### src/rtl/dest_tracker_if.sv
`default_nettype none
// +----------------------------------------------------------------------------+
// | Module   : dest_tracker_if                                                 |
// | Brief    : D-stage destination/source bundle for dest_tracker.              |
// | Revision : 1.0                                                             |
// +----------------------------------------------------------------------------+
interface dest_tracker_if #(
    parameter int AW = 5
);
    logic [AW-1:0] d_dest;
    logic          d_wen;
    logic [1:0]    d_tnew;
    logic [AW-1:0] rs_addr;
    logic [AW-1:0] rt_addr;
    logic [1:0]    rs_tuse;
    logic [1:0]    rt_tuse;
    logic          flush;
    logic          stall;
    logic [1:0]    fwd_rs;
    logic [1:0]    fwd_rt;

    modport master (
        output d_dest, d_wen, d_tnew, rs_addr, rt_addr, rs_tuse, rt_tuse, flush,
        input  stall, fwd_rs, fwd_rt
    );

    modport slave (
        input  d_dest, d_wen, d_tnew, rs_addr, rt_addr, rs_tuse, rt_tuse, flush,
        output stall, fwd_rs, fwd_rt
    );
endinterface
`default_nettype wire

### src/rtl/dest_tracker.sv
`default_nettype none
// +----------------------------------------------------------------------------+
// | Module   : dest_tracker                                                    |
// | Brief    : E/M/W destination scoreboard producing stall and forward        |
// |            selects. DEST_TRACKER_FWD_EN enables forwarding.                 |
// | Revision : 1.0                                                             |
// +----------------------------------------------------------------------------+
module dest_tracker #(
    parameter int AW = 5
) (
    input  wire logic       clk,
    input  wire logic       reset_n,
    dest_tracker_if.slave   bus
);

    // Record index 0 = E, 1 = M, 2 = W
    logic [2:0]           r_valid;
    logic [2:0][AW-1:0]   r_addr;
    logic [2:0][1:0]      r_tnew;

    logic [2:0]           w_rs_hit;
    logic [2:0]           w_rt_hit;
    logic                 w_stall;
    logic [1:0]           w_fwd_rs;
    logic [1:0]           w_fwd_rt;
    logic                 w_bubble;

    function automatic logic [1:0] f_dec(input logic [1:0] t);
        return (t == 2'd0) ? 2'd0 : t - 2'd1;
    endfunction

    always_comb begin
        w_rs_hit = '0;
        w_rt_hit = '0;
        for (int i = 0; i < 3; i++) begin
            w_rs_hit[i] = r_valid[i] && (r_addr[i] == bus.rs_addr) && (bus.rs_addr != '0);
            w_rt_hit[i] = r_valid[i] && (r_addr[i] == bus.rt_addr) && (bus.rt_addr != '0);
        end
    end

`ifdef DEST_TRACKER_FWD_EN
    logic [2:0] w_rs_late;
    logic [2:0] w_rt_late;

    always_comb begin
        w_rs_late = '0;
        w_rt_late = '0;
        for (int i = 0; i < 3; i++) begin
            w_rs_late[i] = w_rs_hit[i] && (r_tnew[i] > bus.rs_tuse);
            w_rt_late[i] = w_rt_hit[i] && (r_tnew[i] > bus.rt_tuse);
        end
        w_stall = (|w_rs_late) || (|w_rt_late);
    end

    // Youngest match wins; select only once its result exists
    always_comb begin
        w_fwd_rs = 2'd0;
        w_fwd_rt = 2'd0;
        if (w_rs_hit[0])      w_fwd_rs = (r_tnew[0] == 2'd0) ? 2'd1 : 2'd0;
        else if (w_rs_hit[1]) w_fwd_rs = (r_tnew[1] == 2'd0) ? 2'd2 : 2'd0;
        else if (w_rs_hit[2]) w_fwd_rs = (r_tnew[2] == 2'd0) ? 2'd3 : 2'd0;
        if (w_rt_hit[0])      w_fwd_rt = (r_tnew[0] == 2'd0) ? 2'd1 : 2'd0;
        else if (w_rt_hit[1]) w_fwd_rt = (r_tnew[1] == 2'd0) ? 2'd2 : 2'd0;
        else if (w_rt_hit[2]) w_fwd_rt = (r_tnew[2] == 2'd0) ? 2'd3 : 2'd0;
    end
`else
    always_comb begin
        w_stall  = (|w_rs_hit) || (|w_rt_hit);
        w_fwd_rs = 2'd0;
        w_fwd_rt = 2'd0;
    end
`endif

    assign w_bubble   = w_stall || bus.flush;
    assign bus.stall  = w_stall;
    assign bus.fwd_rs = w_fwd_rs;
    assign bus.fwd_rt = w_fwd_rt;

    always_ff @(posedge clk or negedge reset_n) begin
        if (!reset_n) begin
            r_valid <= '0;
            r_addr  <= '0;
            r_tnew  <= '0;
        end else begin
            r_valid[2] <= r_valid[1];
            r_addr[2]  <= r_addr[1];
            r_tnew[2]  <= f_dec(r_tnew[1]);
            r_valid[1] <= r_valid[0];
            r_addr[1]  <= r_addr[0];
            r_tnew[1]  <= f_dec(r_tnew[0]);
            if (w_bubble) begin
                r_valid[0] <= 1'b0;
                r_addr[0]  <= '0;
                r_tnew[0]  <= 2'd0;
            end else begin
                // Writes to register 0 are architecturally discarded
                r_valid[0] <= bus.d_wen && (bus.d_dest != '0);
                r_addr[0]  <= bus.d_dest;
                r_tnew[0]  <= bus.d_tnew;
            end
        end
    end

endmodule
`default_nettype wire
### src/flat_wrapper.sv
// flat-port wrapper written by rule: the top's interface ports become plain ports
module dest_tracker_flat 
#(
    parameter int AW = 5
)
  (clk, reset_n, bus_d_dest, bus_d_wen, bus_d_tnew, bus_rs_addr, bus_rt_addr, bus_rs_tuse, bus_rt_tuse, bus_flush, bus_stall, bus_fwd_rs, bus_fwd_rt);
  dest_tracker_if #(.AW(AW)) bus_i ();
  input  wire logic clk;
  input  wire logic reset_n;
  input wire logic [$bits(bus_i.d_dest)-1:0] bus_d_dest;
  input wire logic [$bits(bus_i.d_wen)-1:0] bus_d_wen;
  input wire logic [$bits(bus_i.d_tnew)-1:0] bus_d_tnew;
  input wire logic [$bits(bus_i.rs_addr)-1:0] bus_rs_addr;
  input wire logic [$bits(bus_i.rt_addr)-1:0] bus_rt_addr;
  input wire logic [$bits(bus_i.rs_tuse)-1:0] bus_rs_tuse;
  input wire logic [$bits(bus_i.rt_tuse)-1:0] bus_rt_tuse;
  input wire logic [$bits(bus_i.flush)-1:0] bus_flush;
  output wire logic [$bits(bus_i.stall)-1:0] bus_stall;
  output wire logic [$bits(bus_i.fwd_rs)-1:0] bus_fwd_rs;
  output wire logic [$bits(bus_i.fwd_rt)-1:0] bus_fwd_rt;
  assign bus_i.d_dest = bus_d_dest;
  assign bus_i.d_wen = bus_d_wen;
  assign bus_i.d_tnew = bus_d_tnew;
  assign bus_i.rs_addr = bus_rs_addr;
  assign bus_i.rt_addr = bus_rt_addr;
  assign bus_i.rs_tuse = bus_rs_tuse;
  assign bus_i.rt_tuse = bus_rt_tuse;
  assign bus_i.flush = bus_flush;
  assign bus_stall = bus_i.stall;
  assign bus_fwd_rs = bus_i.fwd_rs;
  assign bus_fwd_rt = bus_i.fwd_rt;
  dest_tracker #(.AW(AW)) u_core (.clk(clk), .reset_n(reset_n), .bus(bus_i));
endmodule
### config.mk
export PLATFORM = ihp-sg13g2
export DESIGN_NAME = dest_tracker_flat
export DESIGN_NICKNAME = d
export VERILOG_FILES = /design/src/rtl/dest_tracker_if.sv /design/src/rtl/dest_tracker.sv /design/src/flat_wrapper.sv
export SDC_FILE = /design/constraint.sdc
export NUM_CORES = 1
export LEC_CHECK = 0
export ABC_AREA = 1
export BUFFER_PORTS_ARGS = -buffer_cell sg13g2_buf_2
export CAP_MARGIN = 30
export CORE_AREA = 18 18 81 84
export CTS_CLUSTER_SIZE = 8
export DETAILED_ROUTE_END_ITERATION = 10
export DIE_AREA = 0 0 99 102
export GPL_TIMING_DRIVEN = 0
export HOLD_SLACK_MARGIN = 0.1
export PLACE_DENSITY = 0.73
export SLEW_MARGIN = 0
export SYNTH_ARGS = -nofsm -noshare
export SYNTH_HDL_FRONTEND = slang
export SYNTH_SLANG_ARGS = --single-unit
### constraint.sdc
create_clock -name clk -period 1.15 [get_ports clk]
set_clock_uncertainty 0.15 [all_clocks]
set_input_delay 0.23 -clock clk [delete_from_list [all_inputs] [get_ports clk]]
set_output_delay 0.23 -clock clk [all_outputs]
set_load 0.02 [all_outputs]
==> results of run 1 <==
state kept, by name (all words and copies together) (netlist names):
signal,flops
u_core.r_addr,15
u_core.r_valid,3
synthesized netlist by cell type (all sizes together) (2+ instances only):
library cell	count
a21oi	2
buf	4
dfrbpq	18
inv	11
nand2	22
nand2b	5
nand3	8
nor2	15
nor2b	9
nor3	2
o21ai	2
xnor2	6
xor2	15
through the flow:
| stage | cells | TNS, ns | hold slack [ns] | area [sq um] |
|---|---|---|---|---|
| floorplan | 125 | 0 | 0.0523 | 1860 |
| global placement | 144 | -0.681 | 0.0560 | 2030 |
| detailed placement | 147 | -1.09 | 0.0537 | 2050 |
| CTS | 171 | -0.209 | 0.101 | 2400 |
| global route | 175 | -1.04 | 0.108 | 2490 |
| finish | 175 | -0.410 | 0.107 | 2490 |
worst max path at each step:
stage	to	slack [ns]
floorplan	bus_stall	0.11
global placement	bus_stall	-0.12
detailed placement	bus_stall	-0.17
CTS	bus_stall	-0.21
global route	bus_stall	-0.29
finish	bus_stall	-0.20
cells by family (layout without fill, tap and decap cells):
group | after synthesis | after routing
buf+inv | 15 | 65
flops | 18 | 18
other cells | 1 | 4
compound gates | 4 | 4
xor+xnor | 21 | 21
simple gates | 63 | 63
power by group:
group / internal [uW] / switching, uW / total, uW
combinational: 120 / 95.7 / 216
sequential: 892 / 21.6 / 913
clock: 91.4 / 135 / 226
per-layer routing:
metal   global-route usage  vias up
Metal5                   0        -
Metal4                   0        0
Metal3              0.0795       20
Metal2               0.154      392
Metal1                   -      488
timing repair:
| item | 4_1_cts | 5_1_grt |
|---|---|---|
| resized for setup | 10 | 13 |
| hold buffers | 15 | 1 |
| pin swaps | 3 | 12 |
| endpoints found under the hold margin | 15 | 1 |
| setup buffers | 2 | 3 |
| endpoints found under the setup margin | 7 | 7 |
cells in the final DEF (no fill, tap or decap):
cell / netlist / routed
buf_2: 0 / 23
nor2_1: 15 / 12
nand2b_1: 5 / 5
xnor2_1: 6 / 6
inv_1: 9 / 10
nand2_1: 21 / 15
inv_2: 2 / 3
buf_8: 0 / 1
dfrbpq_2: 0 / 10
tielo: 1 / 4
nor2b_1: 9 / 8
buf_4: 0 / 1
nor2b_2: 0 / 1
nand4_1: 1 / 1
nand3_1: 8 / 8
nor4_1: 1 / 1
o21ai_1: 2 / 2
nor3_1: 2 / 1
nor2_2: 0 / 3
nor3_2: 0 / 1
a21oi_1: 2 / 2
dfrbpq_1: 18 / 8
xor2_1: 15 / 15
dlygate4sd3_1: 0 / 16
nand2_2: 1 / 7
buf_1: 4 / 11
cell type report:
type / instances / area (sq um)
fillers: 214 / 1520
plain buffers: 4 / 29.0
tie cells: 4 / 29.0
inverters: 11 / 65.3
clock buffers: 5 / 45.4
multi-input cells: 88 / 896
flip-flops and latches: 18 / 900
clock inverters: 2 / 10.9
repair buffers: 43 / 513
worst register-to-register path, stage by stage (launching register included):
cell      delay, ns
dfrbpq_2       0.21
inv_1          0.05
o21ai_1        0.11
nor2_1         0.05
nand2_1        0.04
nand3_1        0.09
nand2_2        0.06
buf_1          0.07
nand3_1        0.09
buf_4          0.10
nor2b_1        0.04
==> flow_metrics.tcl, run 1 <==
set metrics [dict create \
    tightest_slew_ns 0.225 \
    pin_count 30 \
    wl_metal2_um 2260 \
    cts_tree "done" \
    gp_congestion 0.488 \
    num_antenna_cells 0 \
    timing.fmax_ghz 0.743 \
    synth_top_cell_by_area "dfrbpq_1" \
    crit_cells 8 \
    vias 900 \
    power_density_mw_per_mm2 544 \
    synth_comb_area_leader "simple AND/OR/NAND/NOR gates" \
    initial_core_util 0.457 \
    max_stage_delay_ns 0.22 \
    peakVddDrop_uv 5240 \
    drv_fanout 0 \
    portBuffers 19 \
    worst-path-max-fanout 4 \
    synth.top_cell.area_share 0.481 \
    drv_cap 0 \
    grt_use_total 0.0565 \
    rows 17 \
    netlist_instances 122 \
    viasPerCell 5.14 \
    period_share 1.17 \
    antenna_left 0 \
    min_path_type "reg2reg" \
    path_cells "xnor2_1, nand2_1, nor2_1, nand2_1, nand3_1, nand2_2, nand2_2, buf_8" \
    p_leak_uw 0.111 \
    grt-ovfl-total 0 \
    r2r_start "u_core.r_addr[2]" \
    route.metal4.wl_um 70 \
    min_period_ns 1.35 \
    worst-r2r-setup-slack_ns -0.04 \
    drt_iter0_markers 58 \
    critPathRequiredTime_ns 0.77 \
    drc 0 \
    post-place-ws_ns -0.174 \
    p_total_uw 1360 \
    hold_violations 0 \
    synth-simple-area-share 0.279 \
    cts_root_buffer "buf_2" \
    holdPathStages 0 \
    die_y_um 102 \
    synth.distinct_cells 18 \
    dieArea_sq_mm 0.0101 \
    min_from "u_core.r_addr[1]" \
    grt_antenna_before_repair 0 \
    path_class "reg2out" \
    clock-sinks 18 \
    syn_to_final_growth_pct 35.7 \
    layout-drive-gt1-share 0.286 \
    setup_viol 7 \
    maxUsedRoutingLayer "Metal4" \
    hold_path_end "u_core.r_addr[6]" \
    clockBufferDepth 2 \
    dp_hpwl_um 2710 \
    synth_compound_area_frac 0.0198 \
    violations "setup timing" \
    firstDrtPassIters 4 \
    worst_setup_path_end_kind "primary output" \
    path_buf_inv 1 \
    synth_area_sq_mm 0.00183 \
    synthMuxAreaShare 0 \
    startpoint_type "register" \
    slowest_stage "dfrbpq_1" \
    coreArea_sq_mm 0.00401 \
    grt_pass1_vias 927 \
    taps 0 \
    synth_xor_area_frac 0.166 \
    reg2reg_to "u_core.r_addr[1]" \
    max_slew_margin 0.910 \
    critPathTopFamily "simple AND/OR/NAND/NOR gates" \
    die_x_um 99 \
    reg2regPathDepth 10 \
    syn_avg_cell_area_sq_um 15.0 \
    wl_metal3_um 1390 \
    grt_pass1_wl_um 5930 \
    wl_per_cell_um 21.3 \
    wl_um 3720 \
    clk_latency_ns 0.19 \
    synth-seq-area-share 0.481 \
    status "finished with violations" \
    critPathArrivalTime_ns 0.97 \
    grt_max_degree 9 \
    htree_num_levels 2 \
    synthFlopType "dfrbpq_1" \
    nNetsFinal 200 \
    rsz0062_at_grt "yes" \
    setup_slack_ns -0.196 \
    final_max_slew_viol_count 0 \
    numCtsBuffers 5 \
    startpoint "u_core.r_addr[1]" \
    yosys_warnings 1 \
    synth_area_leaders "dfrbpq_1 (48%), xor2_1 (12%), nand2_1 (8.3%), nor2_1 (5.9%), xnor2_1 (4.7%)" \
    final_util 0.621 \
    ys_ff_latch 18 \
    clk_pin_slew_worst_paths_ns 0.05 \
]
No activity file was read; power rests on OpenSTA's default activity.
==> run 2: changes to the inputs <==
==> constraint.sdc (replaced) <==
create_clock -name clk -period 1.3 [get_ports clk]
set_clock_uncertainty 0.15 [all_clocks]
set_input_delay 0.26 -clock clk [delete_from_list [all_inputs] [get_ports clk]]
set_output_delay 0.26 -clock clk [all_outputs]
set_load 0.02 [all_outputs]
==> run 2 against run 1 <==
Effect of this change: the run still ends with setup timing unresolved; register-to-register slack improved by 0.11 ns; critical path depth is the same; hold slack hardly changed; combinational power fell by 14%; die area unchanged; first-iteration DRC count is 3.4% higher; sequential power decreased by 12%; wire length shrank 1.3%; global-route usage fell by 0.073 points; via count decreased by 1.6%; cell count decreased by 1.1%; sequential share of layout area up 0.45 points; critical path type unchanged; largest cell class unchanged.
==> flow_metrics.tcl, run 2 (synthesized netlist as in run 1, its figures left out) <==
set metrics [dict create \
    stdcell_count 173 \
    p_leak_uw 0.112 \
    cts_tree "done" \
    clk_pin_slew_worst_paths_ns 0.05 \
    grt_use_total 0.0558 \
    layout_commonest_cell "buf_2" \
    htree_num_levels 2 \
    die_y_um 102 \
    largest_reg_flops 15 \
    drv_fanout 0 \
    clock-sinks 18 \
    wl_per_cell_um 21.2 \
    setup_viol 1 \
    coreArea_sq_mm 0.00401 \
    min_path_type "reg2reg" \
    antenna_left 0 \
    max_slew_margin 0.911 \
    cts_root_buffer "buf_2" \
    worst-path-max-fanout 4 \
    initial_core_util 0.457 \
    grt_pass1_vias 919 \
    fin_tns_setup_ns -0.0748 \
    violations "setup timing" \
    grt_antenna_before_repair 0 \
    drc 0 \
    critPathArrivalTime_ns 0.96 \
    tightest_slew_ns 0.223 \
    metal2_usage 0.151 \
    min_period_ns 1.37 \
    reg_top3 "u_core.r_addr (15), u_core.r_valid (3)" \
    global_route.usage.metal4 0 \
    timing.fmax_ghz 0.727 \
    worst_setup_path_end_kind "primary output" \
    clockBufferDepth 2 \
    rows 17 \
    hold_violations 0 \
    dp_hpwl_um 2710 \
    portBuffers 19 \
    grt_max_degree 9 \
    power_density_mw_per_mm2 485 \
    die_x_um 99 \
    final_max_slew_viol_count 0 \
    wl_metal3_um 1380 \
    drt_iter0_markers 60 \
    period_share 1.06 \
    setup_slack_ns -0.0748 \
    post-place-ws_ns -0.0836 \
    pin_count 30 \
    num_antenna_cells 0 \
    syn_to_final_growth_pct 34.0 \
    startpoint_type "register" \
    taps 0 \
    critPathRequiredTime_ns 0.89 \
    gp_congestion 0.488 \
    viasPerCell 5.12 \
    dieArea_sq_mm 0.0101 \
    dp.cells 147 \
    route.metal4.wl_um 113 \
    firstDrtPassIters 4 \
    clk_latency_ns 0.19 \
    status "finished with violations" \
    peakVddDrop_uv 4500 \
    numCtsBuffers 5 \
    globalRoute.busiestLayer "Metal2" \
    layout_common_cells "buf_2 (23), xor2_1 (15), nand2_1 (15), dlygate4sd3_1 (15), nor2_1 (12)" \
    grtUsagemetal3 0.0795 \
    grt_pass1_wl_um 5850 \
    layout-drive-gt1-share 0.283 \
    largest-register "u_core.r_addr" \
    fillers 218 \
    nNetsFinal 198 \
    wl_um 3670 \
    rsz0062_at_grt "yes" \
    grt-ovfl-total 0 \
    wl_metal2_um 2180 \
    hold_ws_ns 0.107 \
    drv_cap 0 \
    path_class "reg2out" \
    vias 886 \
]
-- run 2: metrics by stage --
stage	utilization	cell area, sq um	power (uW)
final	0.613	2460	1190
after global routing	0.613	2460	1250
after global placement	0.506	2030	938
after detailed placement	0.511	2050	949
after floorplan	-	1860	889
after CTS	0.591	2370	1180
-- run 2: repair_timing --
item / 4_1_cts / 5_1_grt
pin swaps: 2 / 12
hold buffers: 14 / 1
hold endpoints to repair: 14 / 1
setup endpoints to repair: 1 / 1
resized for setup: 10 / 13
setup buffers: 1 / 3
-- run 2: worst max-delay path, cell delays in order (launching register included) --
cell and delay, ns:
dfrbpq_1 0.22, xnor2_1 0.11, nand2_1 0.07, nor2_1 0.07
nand2_1 0.05, nand3_1 0.06, nand2_2 0.07, nand2_2 0.05
buf_8 0.07
-- run 2: cell type report --
cell class / instances / area [sq um] / area share
plain buffers: 4 / 29.0 / 0.0118
clock buffers: 5 / 45.4 / 0.0185
clock inverters: 2 / 10.9 / 0.00443
inverters: 11 / 65.3 / 0.0266
multi-input cells: 88 / 896 / 0.365
flip-flops and latches: 18 / 900 / 0.366
tie cells: 4 / 29.0 / 0.0118
repair buffers: 41 / 483 / 0.196
-- run 2: power by group --
group	internal [uW]	switching, uW
Clock	80.9	119
Combinational	102	83.5
Sequential	789	18.7
-- run 2: routing by layer --
metal   share of wire  vias to the layer above
Metal1              -                      484
Metal2           0.59                      382
Metal3           0.38                       20
Metal4          0.031                        0
Metal5              0                        -
-- run 2: worst paths after layout --
path                                     endpoint  depth (start not counted)  slack, ns             start
max in group asynchronous       u_core.r_addr[13]                          3       0.47           reset_n
worst max register to register   u_core.r_addr[1]                          9       0.07  u_core.r_addr[2]
min in group asynchronous        u_core.r_addr[8]                          2       0.23           reset_n
worst min register to register   u_core.r_addr[6]                          0       0.11  u_core.r_addr[1]
worst min-delay path             u_core.r_addr[6]                          0       0.11  u_core.r_addr[1]
worst max-delay path                    bus_stall                          8      -0.07  u_core.r_addr[1]
==> run 3: changes to the inputs <==
--- a/config.mk
+++ b/config.mk
@@ -5,16 +5,15 @@
 export SDC_FILE = /design/constraint.sdc
 export NUM_CORES = 1
 export LEC_CHECK = 0
-export ABC_AREA = 1
 export BUFFER_PORTS_ARGS = -buffer_cell sg13g2_buf_2
 export CAP_MARGIN = 30
 export CORE_AREA = 18 18 81 84
-export CTS_CLUSTER_SIZE = 8
+export CTS_CLUSTER_SIZE = 7
 export DETAILED_ROUTE_END_ITERATION = 10
 export DIE_AREA = 0 0 99 102
 export GPL_TIMING_DRIVEN = 0
 export HOLD_SLACK_MARGIN = 0.1
-export PLACE_DENSITY = 0.73
+export PLACE_DENSITY = 0.72
 export SLEW_MARGIN = 0
 export SYNTH_ARGS = -nofsm -noshare
 export SYNTH_HDL_FRONTEND = slang
==> run 3 against run 2 <==
Effect of this change: the flow still finishes with violations (setup timing); sequential share of layout area down 1.2 points; area after synthesis down 2.3%; non-clock buffer count up 1; sequential power down 1%; combinational power down 2%; sequential cell count unchanged; design area up 1.4%; wire length up 1.5%; die area unchanged; via count down 6.3%; register-to-register slack better by 0.05 ns; critical path depth down 1.
==> flow_metrics.tcl, run 3 <==
set metrics [dict create \
    status "finished with violations" \
    violations "setup timing" \
    nNetsFinal 173 \
    register_area_sq_um 884 \
    path_cells "buf_16, nor4_2, buf_1, a221oi_1, a22oi_1, nand3_1, buf_2" \
    die_y_um 102 \
    min_path_type "reg2reg" \
    rows 17 \
    wl_um 3730 \
    drc 0 \
    power_density_mw_per_mm2 471 \
    taps 0 \
    worst-path-max-fanout 2 \
    drv_fanout 0 \
    synth.distinct_cells 17 \
    final_area_sq_mm 0.00249 \
    clk_latency_ns 0.19 \
    numCtsBuffers 5 \
    hold_violations 0 \
    final_max_slew_viol_count 0 \
    place_area_sq_mm 0.00201 \
    critPathArrivalTime_ns 1.06 \
    slowest_stage "nor4_2" \
    setup_slack_ns -0.172 \
    synth-seq-area-share 0.492 \
    clk_pin_slew_worst_paths_ns 0.05 \
    grtUsagemetal3 0.0814 \
    clockBufferDepth 2 \
    globalRoute.busiestLayer "Metal2" \
    num_antenna_cells 0 \
    reg_top3 "u_core.r_addr (15), u_core.r_valid (3)" \
    die_x_um 99 \
    global_route.usage.metal4 0.00188 \
    timing.fmax_ghz 0.679 \
    clock-sinks 18 \
    grt_antenna_before_repair 0 \
    synth_area_sq_mm 0.00179 \
    rsz0062_at_grt "yes" \
    htree_num_levels 2 \
    pin_count 30 \
    max_slew_margin 0.917 \
    synthFlopType "dfrbpq_1" \
    yosysMostFrequentCell "xor2_1" \
    layout_common_cells "xor2_1 (24), buf_1 (18), buf_2 (17), dfrbpq_1 (17), dlygate4sd3_1 (8)" \
    coreArea_sq_mm 0.00401 \
    synth.top_cell.area_share 0.492 \
    dieArea_sq_mm 0.0101 \
    tightest_slew_ns 0.208 \
    netlist_instances 96 \
    viasPerCell 5.61 \
    layout-drive-gt1-share 0.203 \
    setup_viol 1 \
    grt_pass1_vias 883 \
    largest-register "u_core.r_addr" \
    syn_to_final_growth_pct 39.1 \
    metal2_usage 0.147 \
    max_stage_delay_ns 0.16 \
    multi_input_area_sq_um 869 \
    grt-ovfl-total 0 \
    gp_congestion 0.508 \
    cts_root_buffer "buf_2" \
    grt_max_degree 9 \
    drv_cap 0 \
    critPathTopFamily "buffers and inverters" \
    firstDrtPassIters 4 \
    p_total_uw 1170 \
    worst-r2r-setup-slack_ns 0.12 \
    synth_area_leaders "dfrbpq_1 (49%), xor2_1 (19%), a221oi_1 (4.9%), and4_1 (4.9%), nor4_1 (3.6%)" \
    dp_hpwl_um 2630 \
    syn_avg_cell_area_sq_um 18.7 \
    post-place-ws_ns -0.365 \
    layout_commonest_cell "xor2_1" \
    path_class "in2out" \
    portBuffers 19 \
    yosys_warnings 1 \
    grt_pass1_wl_um 5930 \
    startpoint_type "input port" \
    vias 830 \
    wl_per_cell_um 25.2 \
    grt_use_total 0.0558 \
    initial_core_util 0.447 \
    path_buf_inv 3 \
    peakVddDrop_uv 2070 \
    critPathRequiredTime_ns 0.89 \
    drt_iter0_markers 61 \
    worst_setup_path_end_kind "primary output" \
    synth_top_cell_by_area "dfrbpq_1" \
    antenna_left 0 \
    fillers 204 \
    ys_ff_latch 18 \
    largest_reg_flops 15 \
    period_share 1.13 \
    min_period_ns 1.47 \
    p_leak_uw 0.114 \
    cts_tree "done" \
    synthTopCellsByCount "xor2_1 (24), dfrbpq_1 (18)" \
]
## run 3: repair_timing
item / in CTS / in global routing
resized for setup: 14 / 7
pin swaps: 9 / 7
setup endpoints to repair: 1 / 7
hold buffers: 8 / 0
setup buffers: 5 / 7
endpoints found under the hold margin: 8 / 0
## run 3: worst paths after layout
| kind | startpoint | endpoint | cells after the start |
|---|---|---|---|
| worst max-delay path | bus_rs_addr[3] | bus_stall | 7 |
| worst min-delay path | u_core.r_addr[3] | u_core.r_addr[8] | 0 |
| worst max register to register | u_core.r_addr[10] | u_core.r_valid[0] | 5 |
| worst min register to register | u_core.r_addr[3] | u_core.r_addr[8] | 0 |
| max in group asynchronous | reset_n | u_core.r_valid[1] | 3 |
| min in group asynchronous | reset_n | u_core.r_addr[14] | 2 |
## run 3: kinds of logic (layout without fill, tap and decap cells)
logic type | after synthesis | in the layout | synth area share
flops | 18 | 18 | 0.492
other cells | 1 | 4 | 0.00405
buf+inv | 9 | 58 | 0.0314
compound gates | 10 | 10 | 0.0718
simple gates | 34 | 34 | 0.206
xor+xnor | 24 | 24 | 0.194
## run 3: worst register-to-register path: cells and delay by family, from the launching register on
kind | cells | stage delay, ns
buffers and inverters | 1 | 0.17
XOR/XNOR | 1 | 0.14
flip-flops | 1 | 0.21
AO/OA/AOI/OAI | 1 | 0.17
AND/OR/NAND/NOR | 2 | 0.23
## run 3: layout make-up
class,count,share of cell area
Tie cell,4,0.0116
Clock buffer,5,0.0182
Sequential cell,18,0.354
Clock inverter,2,0.00437
Inverter,5,0.0109
Buffer,4,0.0116
Multi-Input combinational cell,68,0.349
Timing Repair Buffer,42,0.240
## run 3: metrics by stage
stage	utilization	cells	hold WS [ns]	setup TNS (ns)
after floorplan	-	99	0.0430	-0.0510
after global placement	0.495	118	0.0467	-1.05
after detailed placement	0.501	121	0.0446	-1.47
after CTS	0.589	141	0.101	-0.158
after global routing	0.622	148	0.114	-0.515
final	0.622	148	0.0986	-0.172
## run 3: where the power goes
part | switching (uW) | internal, uW
clock network | 113 | 80.7
logic | 72.6 | 109
registers | 17.9 | 781
## run 3: per-layer routing
layer | up-vias | wire [um] | part of all wire
Metal1 | 455 | - | -
Metal2 | 356 | 2130 | 0.57
Metal3 | 19 | 1480 | 0.40
Metal4 | 0 | 121 | 0.032
Metal5 | - | 0 | 0
